<file path="src/rtl/fetch_pkg.sv">
// Shared constants, state encoding and buffer entry layout for the instruction fetch stage.
package fetch_pkg;

   localparam int unsigned XLEN = 32;

   localparam logic [XLEN-1:0] NOP_INSTR        = 32'h0000_0013;
   localparam logic [XLEN-1:0] RESET_PC_DEFAULT = 32'h0000_0000;

   // Instruction field positions handed to decode
   localparam int unsigned OP_LSB = 0;
   localparam int unsigned OP_W   = 7;
   localparam int unsigned F3_LSB = 12;
   localparam int unsigned F3_W   = 3;
   localparam int unsigned F7_LSB = 25;
   localparam int unsigned F7_W   = 7;

   typedef enum logic [1:0] {
      IDLE = 2'd0,
      WAIT = 2'd1,
      DROP = 2'd2
   } fetch_state_e;

   typedef struct packed {
      logic [XLEN-1:0] pc;
      logic [XLEN-1:0] instr;
   } fetch_entry_t;

endpackage

</file>
<file path="src/rtl/fetch_fifo.sv">
// Synchronous instruction buffer holding {pc, instr} entries; flush wins over push and pop.
module fetch_fifo
   import fetch_pkg::*;
#(
   parameter  int unsigned DEPTH = 2,
   localparam int unsigned AW    = $clog2(DEPTH),
   localparam int unsigned CW    = $clog2(DEPTH + 1)
) (
   input  logic          clk,
   input  logic          rst_n,
   input  logic          push,
   input  logic          pop,
   input  logic          flush,
   input  fetch_entry_t  wdata,
   output fetch_entry_t  rdata,
   output logic          full,
   output logic          empty,
   output logic [CW-1:0] count
);

   logic [AW-1:0] wr_ptr_q;
   logic [AW-1:0] rd_ptr_q;
   logic [CW-1:0] count_q;
   fetch_entry_t  mem_q [DEPTH];
   logic          do_push;
   logic          do_pop;

   assign full    = (count_q == CW'(DEPTH));
   assign empty   = (count_q == '0);
   assign count   = count_q;
   assign rdata   = mem_q[rd_ptr_q];
   assign do_push = push & ~full & ~flush;
   assign do_pop  = pop & ~empty & ~flush;

   // Pointers wrap naturally because DEPTH is a power of two
   always_ff @(posedge clk or negedge rst_n) begin
      if (!rst_n) begin
         wr_ptr_q <= '0;
         rd_ptr_q <= '0;
         count_q  <= '0;
      end else if (flush) begin
         wr_ptr_q <= '0;
         rd_ptr_q <= '0;
         count_q  <= '0;
      end else begin
         if (do_push) wr_ptr_q <= wr_ptr_q + AW'(1);
         if (do_pop)  rd_ptr_q <= rd_ptr_q + AW'(1);
         count_q <= count_q + CW'(do_push) - CW'(do_pop);
      end
   end

   always_ff @(posedge clk) begin
      if (do_push) mem_q[wr_ptr_q] <= wdata;
   end

endmodule

</file>
<file path="src/rtl/instr_fetch_unit.sv">
// Fetch stage: owns the PC, keeps at most one memory read in flight and buffers returned words for decode.
module instr_fetch_unit
   import fetch_pkg::*;
#(
   parameter logic [XLEN-1:0] RESET_PC = RESET_PC_DEFAULT,
   parameter int unsigned     DEPTH    = 2
) (
   input  logic            clk,
   input  logic            rst_n,
   output logic            imem_req,
   output logic [XLEN-1:0] imem_addr,
   input  logic            imem_rvalid,
   input  logic [XLEN-1:0] imem_rdata,
   input  logic            redirect,
   input  logic [XLEN-1:0] redirect_pc,
   output logic            instr_valid,
   input  logic            instr_ready,
   output logic [XLEN-1:0] instr,
   output logic [XLEN-1:0] instr_pc,
   output logic [OP_W-1:0] op,
   output logic [F3_W-1:0] funct3,
   output logic [F7_W-1:0] funct7
);

   localparam int unsigned CW   = $clog2(DEPTH + 1);
   localparam int unsigned CNTW = CW + 1;

   fetch_state_e    state_q, state_d;
   logic [XLEN-1:0] fetch_pc_q, fetch_pc_d;
   logic            req_q, req_d;
   logic            push_c, pop_c, flush_c, space_c;
   logic [CNTW-1:0] cnt_next_c;
   logic            fifo_full, fifo_empty;
   logic [CW-1:0]   fifo_count;
   fetch_entry_t    fifo_wdata, fifo_head;

   assign fifo_wdata = '{pc: fetch_pc_q, instr: imem_rdata};

   fetch_fifo #(.DEPTH(DEPTH)) u_fifo (
      .clk   (clk),
      .rst_n (rst_n),
      .push  (push_c),
      .pop   (pop_c),
      .flush (flush_c),
      .wdata (fifo_wdata),
      .rdata (fifo_head),
      .full  (fifo_full),
      .empty (fifo_empty),
      .count (fifo_count)
   );

   always_ff @(posedge clk or negedge rst_n) begin
      if (!rst_n) begin
         state_q    <= IDLE;
         fetch_pc_q <= RESET_PC;
         req_q      <= 1'b0;
      end else begin
         state_q    <= state_d;
         fetch_pc_q <= fetch_pc_d;
         req_q      <= req_d;
      end
   end

   // Space check uses the buffer occupancy after this cycle's push/pop; no request is outstanding afterwards
   always_comb begin
      state_d    = state_q;
      fetch_pc_d = fetch_pc_q;
      flush_c    = 1'b0;
      pop_c      = instr_valid & instr_ready;
      push_c     = (state_q == WAIT) & imem_rvalid & ~fifo_full;
      cnt_next_c = {1'b0, fifo_count} + CNTW'(push_c) - CNTW'(pop_c);
      space_c    = (cnt_next_c < CNTW'(DEPTH));

      case (state_q)
         IDLE: if (space_c) state_d = WAIT;
         WAIT: begin
            if (push_c) fetch_pc_d = fetch_pc_q + 32'd4;
            if (imem_rvalid && !space_c) state_d = IDLE;
         end
         DROP: if (imem_rvalid) state_d = IDLE;
         default: state_d = IDLE;
      endcase

      // Redirect overrides everything; an unanswered request must have its response discarded
      if (redirect) begin
         flush_c    = 1'b1;
         push_c     = 1'b0;
         pop_c      = 1'b0;
         fetch_pc_d = redirect_pc & ~32'h3;
         case (state_q)
            WAIT, DROP: state_d = imem_rvalid ? IDLE : DROP;
            default:    state_d = IDLE;
         endcase
      end

      req_d = (state_d == WAIT);
   end

   assign imem_req    = req_q;
   assign imem_addr   = fetch_pc_q;
   assign instr_valid = ~fifo_empty;
   assign instr       = fifo_empty ? NOP_INSTR : fifo_head.instr;
   assign instr_pc    = fifo_empty ? '0 : fifo_head.pc;
   assign op          = instr[OP_LSB +: OP_W];
   assign funct3      = instr[F3_LSB +: F3_W];
   assign funct7      = instr[F7_LSB +: F7_W];

endmodule

</file>
<file path="config.mk">
export PLATFORM = ihp-sg13g2
export DESIGN_NAME = instr_fetch_unit
export DESIGN_NICKNAME = d
export VERILOG_FILES = /design/src/rtl/fetch_pkg.sv /design/src/rtl/fetch_fifo.sv /design/src/rtl/instr_fetch_unit.sv
export SDC_FILE = /design/constraint.sdc
export NUM_CORES = 1
export LEC_CHECK = 0
export BUFFER_PORTS_ARGS = -buffer_cell sg13g2_buf_2
export CAP_MARGIN = 10
export CORE_ASPECT_RATIO = 2
export CORE_MARGIN = 24
export CORE_UTILIZATION = 53
export CTS_CLUSTER_SIZE = 8
export DETAILED_ROUTE_END_ITERATION = 12
export PLACE_DENSITY_LB_ADDON = 0.3
export SLEW_MARGIN = 20
export SYNTH_ARGS = -nofsm -noshare
export SYNTH_HDL_FRONTEND = slang
export SYNTH_HIERARCHICAL = 1
export SYNTH_SLANG_ARGS = --single-unit
</file>
<file path="constraint.sdc">
create_clock -name clk -period 1.9 [get_ports clk]
set_input_delay 0.38 -clock clk [delete_from_list [all_inputs] [get_ports clk]]
set_output_delay 0.38 -clock clk [all_outputs]
set_load 0.005 [all_outputs]
</file>
Word-level counts from Yosys, hierarchy flattened
Memory sizes are Yosys's and may differ from the RTL's.
Index checks and enable logic that the tools add are counted.
{ "classes": {"add_sub_neg": 7, "n_mux": 22, "order_cmp": 1, "bitwise": 10, "n_reduce_logical": 10, "eq_ne": 4} }
{ "op_table": {"columns": ["cell", "n"], "rows": [
  ["32-bit 2-to-1 mux", 5],
  ["32-bit by 3-bit adder with 32-bit output (second input constant)", 1],
  ["2-bit 2-to-1 mux", 7],
  ["1-bit 2-to-1 mux", 9],
  ["2-bit nonzero test", 4],
  ["1-bit AND", 7],
  ["2-bit case mux with 3 select lines", 1],
  ["2-bit by 1-bit == test with 1-bit output (second input constant)", 2],
  ["2-bit == test (second input constant)", 2],
  ["2-bit zero test", 2],
  ["2-bit by 1-bit adder with 3-bit output", 1],
  ["3-bit by 2-bit less-than comparator with 1-bit output (second input constant)", 1],
  ["1-bit inverter", 3],
  ["3-bit by 1-bit subtractor with 3-bit output", 1],
  ["1-bit adder (second input constant)", 2],
  ["2-bit by 1-bit adder with 2-bit output", 1],
  ["2-bit AND reduction", 1],
  ["2-bit OR reduction", 1],
  ["2-bit by 1-bit subtractor with 2-bit output", 1],
  ["1-bit logical AND", 1],
  ["1-bit zero test", 1]
]} }
{ "word_totals": {"reg_bits": 39, "input_bits": 69, "ram_bits": 128, "out_inout_bits": 115, "memories": 1} }
{ "memory_table": {"columns": ["name", "depth", "width", "read_ports", "rd_clocked_by_memory_dff", "write_ports", "line", "source"], "rows": [
  ["u_fifo.mem_q", 2, 64, 1, 0, 1, "fetch_fifo.sv:24", "fetch_entry_t mem_q [DEPTH];"]
]} }

Longest topological paths before layout
Gate-level depths: netlist of run 1.
{ "depth": {"word_depth": 12, "mapped_depth": 12} }

Modules after synthesis
Netlist of run 1, hierarchy kept.
{ "modules_own_cells": {"columns": ["mod", "area_each_um2", "seq_area_each_um2", "cells_per_inst", "instances"], "rows": [
  ["fetch_fifo", 10897.3, 6466.5, 373, 1],
  ["instr_fetch_unit", 4096.9, 1567.6, 298, 1]
]} }

Worst setup path after synthesis of run 1
Ideal clock, no wire load.
{ "synth_path": {"kind": "input port to flip-flop", "start": "input redirect", "end": "memory u_fifo/mem_q[0][40] in the netlist's numbering", "arrival_time_ns": 1.437, "cell_stages": 9, "path_slack_ns": 0.341, "setup_time_ns": 0.122, "path_buffers": 5, "cell_sequence": "buf_1 buf_1 nor2_1 buf_4 inv_1 nor4_2 buf_8 buf_16 mux2_1"} }
{ "synth_between": {"elab_chain_cells": 5} }
{ "synth_rtl": {"columns": ["element", "line", "source"], "rows": [
  ["from (decl)", "instr_fetch_unit.sv:14", "input logic redirect,"],
  ["1-bit 2-to-1 mux", "instr_fetch_unit.sv:85", "if (redirect) begin"],
  ["via push_c", "instr_fetch_unit.sv:31", "logic push_c, pop_c, flush_c, space_c;"],
  ["1-bit AND (2 in series)", "fetch_fifo.sv:32", "assign do_push = push & ~full & ~flush;"],
  ["1-bit 2-to-1 mux", "fetch_fifo.sv:53", "if (do_push) mem_q[wr_ptr_q] <= wdata;"],
  ["1-bit 2-to-1 mux (implied by the code)", "fetch_fifo.sv:53", null],
  ["to (decl)", "fetch_fifo.sv:24", null]
]} }
The timed path passes the listed nets, and every way through them passes these cells.

==> results.yml, run 1 <==
run_status:
  status: "finished with violations"
  failed_checks: "max-fanout violations"
synth:
  ys_seq_area_share_pct: 53.6
  syn_area_um2: 15000
  synth_cells: 671
  yosysTopAreaCellShare_pct: 53.6
  yosysUniqueCellTypes: 34
  syn_avg_cell_area_um2: 22.3
  ys.flop_type: "dfrbpq_1"
  synth_warnings: 4
  yosys.area.top_type: "dfrbpq_1"
  ys_seq_elements: 164
  synthTopCellsByArea: "dfrbpq_1 54%, mux2_1 24%, nor2b_1 3.9%, buf_16 3.6%, xnor2_1 2.0%"
die:
  core_um2: 27800
  rows: 62
  die_height_um: 286
  ios: 184
  n_tap_cell: 0
  die_w_um: 167
  start_util_pct: 54.0
  die_area_um2: 47700
cells_and_area:
  antennaDiodeCount: 0
  nNetsFinal: 1121
  regArea_um2: 8040
  drive_above_1_share_pct: 23.7
  multi_input_area_um2: 5910
  n_fill_cell: 1335
  fin_cells: 1054
  syn_to_final_growth_pct: 25.1
timing:
  period_minus_slack_ps: 1740
  tightest_slew_ps: 383
  setup_viol: 0
  hold_violations: 0
  min_period_over_period_pct: 91.3
  fanout_violations: 1
  timing.fmax_mhz: 576
  clock_skew_ps: 10.5
  rsz0062_at_grt: "false"
  drv_slew: 0
  tns_ps: 0
  slew_headroom_pct: 84.7
power_and_ir_drop:
  fin_total_pwr_mw: 10.6
  ir_drop_uv: 12600
  p_leak_nw: 691
  powerDensity_nw_per_um2: 565
detailed_routing:
  drc: 0
  vias: 5634
  firstDrtPassIters: 5
  wl_metal3_um: 12500
  avgViaCountPerCell: 5.35
  first_iter_violations: 218
  metal4WireLength_um: 533
  routed_wl_um: 28800
  antenna_left: 0
  metal2Wirelength_um: 15800
  routedWlPerCell_um: 27.3
clock_tree:
  clock-sinks: 164
  cts_buffers: 49
  clockRootBuffer: "buf_8"
  htreeDepth: 5
  path_clk_slew_ps: 30
  cts_setup_buffers: 0
  clk_latency_ps: 370
  clock_path_buffers: 3
  cts_tree: "built"
run:
  maxCapViolCount: 0
global_routing:
  grt.total_usage_pct: 8.18
  first_global_vias: 6100
  grt_max_degree: 17
  grt_pass1_wl_um: 44000
  grt_overflow: 0
  antenna_found_initial: 0
critical_path:
  crit_fanout: 8
  timing.rr.end: "u_fifo/mem_q[1][55]"
  end_kind: "output port"
  critPathLaunchType: "flip-flop"
  worstPathArrival_ps: 1360
  required_ps: 1520
  timing.rr.start: "u_fifo/count[1]"
  rrSetupSlack_ps: 180
  ff2ff_path_depth: 10
  crit_type: "reg2out"
place:
  dp.cells: 1001
  numPortBuffers: 179
  place_hpwl_um: 22800
  gp_congestion: 0.557
hold_path:
  hp-start: "imem_rvalid"
  hold_path_end: "state_q[1]"
  hold_path.class: "in2reg"
  min_path_cells: 2
-- worst max-delay path by stage --
stage	from	endpoint	slack, ps	depth (start not counted)
global placement	imem_rvalid	u_fifo/mem_q[1][55]	100	9
CTS	u_fifo/rd_ptr_q	instr[30]	30	5
finish	u_fifo/rd_ptr_q	instr[30]	160	5
floorplan	redirect	u_fifo/mem_q[0][40]	340	9
detailed placement	imem_rvalid	u_fifo/mem_q[1][55]	40	9
global route	u_fifo/count[1]	u_fifo/mem_q[1][52]	50	10
-- cell usage after synthesis (all sizes together), types with 3 or more instances --
library cell	number
mux2	196
dfrbpq	164
nor2b	64
buf	59
nand2	37
o21ai	31
xnor2	21
inv	14
nor4	11
xor2	10
nor3	9
nand3	8
nor2	8
nand2b	7
nand4	7
a21oi	6
and4	3
or2	3
or4	3
-- final cells by class --
class                      instances  area share, %
multi-input combinational        432           31.5
tie                              134           5.19
clock inverter                     4          0.116
timing repair buffer             257           11.9
clock buffer                      49           8.02
inverter                          14          0.416
sequential                       164           42.9
-- cell usage in the layout (no fill, tap or decap) --
| cell | instances |
|---|---|
| nor4_2 | 3 |
| a22oi_1 | 1 |
| nor2b_1 | 64 |
| nor3_1 | 9 |
| nor4_1 | 8 |
| dfrbpq_1 | 163 |
| and2_1 | 2 |
| dfrbpq_2 | 1 |
| buf_1 | 62 |
| nor2_1 | 8 |
| o21ai_1 | 31 |
| and4_1 | 3 |
| nand3b_1 | 2 |
| nand2_1 | 37 |
| xor2_1 | 10 |
| buf_8 | 34 |
| or2_1 | 3 |
| nand2b_2 | 1 |
| nand3_1 | 8 |
| tiehi | 128 |
| inv_1 | 17 |
| or4_1 | 3 |
| a21o_1 | 1 |
| and3_1 | 1 |
| mux2_1 | 196 |
| buf_2 | 194 |
| nand4_1 | 7 |
| tielo | 6 |
| xnor2_1 | 21 |
| a21oi_1 | 6 |
| or3_1 | 1 |
| buf_16 | 16 |
| inv_2 | 1 |
| nand2b_1 | 6 |
-- worst max-delay path, cell delays in order (launching register included) --
cell,delay [ps]
dfrbpq_2,260
buf_8,130
buf_1,210
mux2_1,150
nor2b_1,130
buf_2,110
-- report_power, final --
part	internal, mW	switching [mW]
sequential	5.54	0.261
clock	2.50	1.12
combinational	0.817	0.366
total	8.85	1.75
-- sequential cells by signal, indices dropped and copies added, names as in the netlist --
register	cells
u_fifo/mem_q	128
state_q	2
u_fifo/rd_ptr_q	1
imem_addr	30
u_fifo/count	2
u_fifo/wr_ptr_q	1
-- kinds of logic (layout without fill, tap and decap cells) --
kind of cell | after synthesis | count (layout) | share of synthesized area [%]
AOI/OAI and AO/OA | 39 | 39 | 2.40
xor gates and xnor gates | 31 | 31 | 3.00
buffers and inverters | 73 | 324 | 6.92
DFF | 164 | 164 | 53.6
muxes | 196 | 196 | 23.7
other | 2 | 134 | 0.0968
and+or+nand+nor | 166 | 166 | 10.3
-- per-stage QoR --
| stage | worst slack (ps) | util (%) | hold WS [ps] | instance area, µm² |
|---|---|---|---|---|
| after detailed placement | 37.6 | 62.0 | 279 | 17200 |
| final | 165 | 67.5 | 166 | 18800 |
| after CTS | 28.4 | 67.5 | 146 | 18800 |
| after global placement | 97.8 | 62.0 | 272 | 17200 |
| after floorplan | 341 | - | 257 | 16000 |
| after global routing | 46.2 | 67.5 | 145 | 18800 |
-- layer usage --
metal | vias up | GRT usage (%) | part of all wire, %
Metal1 | 3078 | - | -
Metal2 | 2489 | 21.4 | 55
Metal3 | 67 | 12.4 | 43
Metal4 | 0 | 0 | 1.9
Metal5 | - | 0 | 0
-- timing repair --
item	in CTS	in global routing
endpoints found under the hold margin	0	0
setup endpoints to repair	0	15
hold buffers	0	0
gates resized for setup	0	2
No activity file was read; power rests on OpenSTA's default activity.
==> inputs of run 2 (changes only) <==
CORE_UTILIZATION = 56   (was 53)
==> run 2 against run 1 <==
Power about the same. Fmax down 0.52%. Sequential cell count unchanged. Clock skew down 4.2 ps. Clock power about the same. Final area about the same. Clock-buffer cell count unchanged. Sequential power about the same. Worst hold slack better by 1.3 ps. Worst setup slack worse by 9.1 ps. The flow still finishes with violations (max-fanout violations). Non-clock buffer count down 2. Via count down 1.9%. Largest power group unchanged. Highest routed layer unchanged.
==> results.yml, run 2 (same netlist as run 1, synthesis figures left out) <==
critical_path:
  crit_chain: "buf_8 > buf_1 > buf_2 > mux2_1 > nor2b_1 > buf_2"
  required_ps: 1520
  crit_type: "reg2out"
  critPathLaunchType: "flip-flop"
  slowest_delay_ps: 200
  timing.rr.start: "u_fifo/count[0]"
  timing.rr.end: "u_fifo/mem_q[1][51]"
  rrSetupSlack_ps: 230
  crit_fanout: 8
  crit_slowest_cell: "buf_2"
  end_kind: "output port"
  crit_top_cell: "buf_2"
  ff2ff_path_depth: 10
  worstPathArrival_ps: 1360
die:
  die_area_um2: 45700
  die_height_um: 279
  core_um2: 26200
  n_tap_cell: 0
  start_util_pct: 57.2
  die_w_um: 164
  rows: 60
  ios: 184
timing:
  rsz0062_at_grt: "false"
  setup_viol: 0
  hold_violations: 0
  slew_headroom_pct: 85.5
  min_period_over_period_pct: 91.8
  period_minus_slack_ps: 1740
  tns_ps: 0
  drv_slew: 0
  clock_skew_ps: 6.32
  tightest_slew_ps: 364
  fanout_violations: 1
  timing.fmax_mhz: 573
cells_and_area:
  largest_register_ff_count: 128
  antennaDiodeCount: 0
  fin_cells: 1052
  drive_above_1_share_pct: 24.0
  final_common_cell: "mux2_1"
  utilization_pct: 71.5
  syn_to_final_growth_pct: 25.1
  postLayoutCellArea_um2: 18800
  final_cell_mix: "196 x mux2_1, 194 x buf_2, 164 x dfrbpq_1, 128 x tiehi, 64 x nor2b_1"
  nNetsFinal: 1119
  top_register: "u_fifo/mem_q"
clock_tree:
  clock_path_buffers: 3
  clock-sinks: 164
  cts_buffers: 49
  htreeDepth: 5
  cts_tree: "built"
  clk_latency_ps: 370
  clockRootBuffer: "buf_8"
  path_clk_slew_ps: 20
hold_path:
  min_path_cells: 2
  hold_path_end: "state_q[1]"
  hold_path.class: "in2reg"
  hp-start: "imem_rvalid"
place:
  placed_cell_area_um2: 17200
  numPortBuffers: 179
  place_hpwl_um: 21800
  dp.cells: 997
  gp_congestion: 0.572
global_routing:
  grt.total_usage_pct: 8.22
  grt_max_degree: 17
  antenna_found_initial: 0
  first_global_vias: 6052
  grt_overflow: 0
  grt_pass1_wl_um: 42400
detailed_routing:
  vias: 5529
  antenna_left: 0
  avgViaCountPerCell: 5.26
  routed_wl_um: 27700
  first_iter_violations: 242
  firstDrtPassIters: 4
  drc: 0
  routedWlPerCell_um: 26.4
power_and_ir_drop:
  p_leak_nw: 599
  ir_drop_uv: 8570
  powerDensity_nw_per_um2: 565
run_status:
  status: "finished with violations"
  failed_checks: "max-fanout violations"
run:
  maxCapViolCount: 0
==> run 2: cell types whose count changed in the layout (fill, tap and decap cells not counted) <==
| cell | previous run | this run |
|---|---|---|
| nor2_1 | 8 | 7 |
| nor2_2 | 0 | 1 |
| dfrbpq_2 | 1 | 0 |
| buf_8 | 34 | 35 |
| dfrbpq_1 | 163 | 164 |
| buf_4 | 0 | 1 |
| buf_1 | 62 | 58 |
==> run 2: how the worst max path moves through the flow <==
stage	depth (start not counted)	to	slack, ps	from
2_1_floorplan	9	u_fifo/mem_q[0][40]	340	redirect
3_3_place_gp	9	u_fifo/mem_q[1][10]	70	imem_rvalid
3_5_place_dp	9	u_fifo/mem_q[1][51]	60	imem_rvalid
4_1_cts	5	instr_pc[17]	90	u_fifo/rd_ptr_q
5_1_grt	10	u_fifo/mem_q[1][8]	10	u_fifo/count[0]
6_report	6	funct7[4]	160	u_fifo/rd_ptr_q
==> run 2: cell type report <==
class / count / area (µm²)
clock buffers: 49 / 1500
clock inverters: 4 / 21.8
fillers: 1186 / 7470
inverters: 14 / 78.0
multi-input cells: 432 / 5910
flip-flops and latches: 164 / 8030
tie cells: 134 / 973
repair buffers: 255 / 2240
==> run 2: timing repair <==
| item | in CTS | in global routing |
|---|---|---|
| gates resized for setup | 1 | 0 |
| pin swaps | 0 | 1 |
| endpoints found under the setup margin | 18 | 2 |
| hold buffers | 0 | 0 |
| setup buffers | 0 | 2 |
==> run 2: critical path, delay by kind of cell, from the launching register on <==
family        cells  cell delay (ps)
buf+inv           4              540
flops             1              190
mux               1              190
simple gates      1               80
==> run 2: metal layers <==
metal / vias to the layer above / track usage [%] / routed length [µm]
Metal3: 78 / 12.9 / 12700
Metal1: 3057 / - / -
Metal5: - / 0 / 0
Metal4: 0 / 0.187 / 559
Metal2: 2394 / 20.5 / 14500
==> run 2: where the power goes <==
group	total, mW	internal [mW]	switching (mW)
logic	1.18	0.820	0.355
clock network	3.62	2.50	1.12
registers	5.80	5.54	0.264
==> run 2: through the flow <==
step	hold slack, ps	total power, mW	worst slack, ps
2_1_floorplan	257	6.65	341
3_3_place_gp	271	6.97	73.1
3_5_place_dp	280	7.01	58.4
4_1_cts	138	10.7	89.7
5_1_grt	150	11.0	11.7
6_report	167	10.6	156
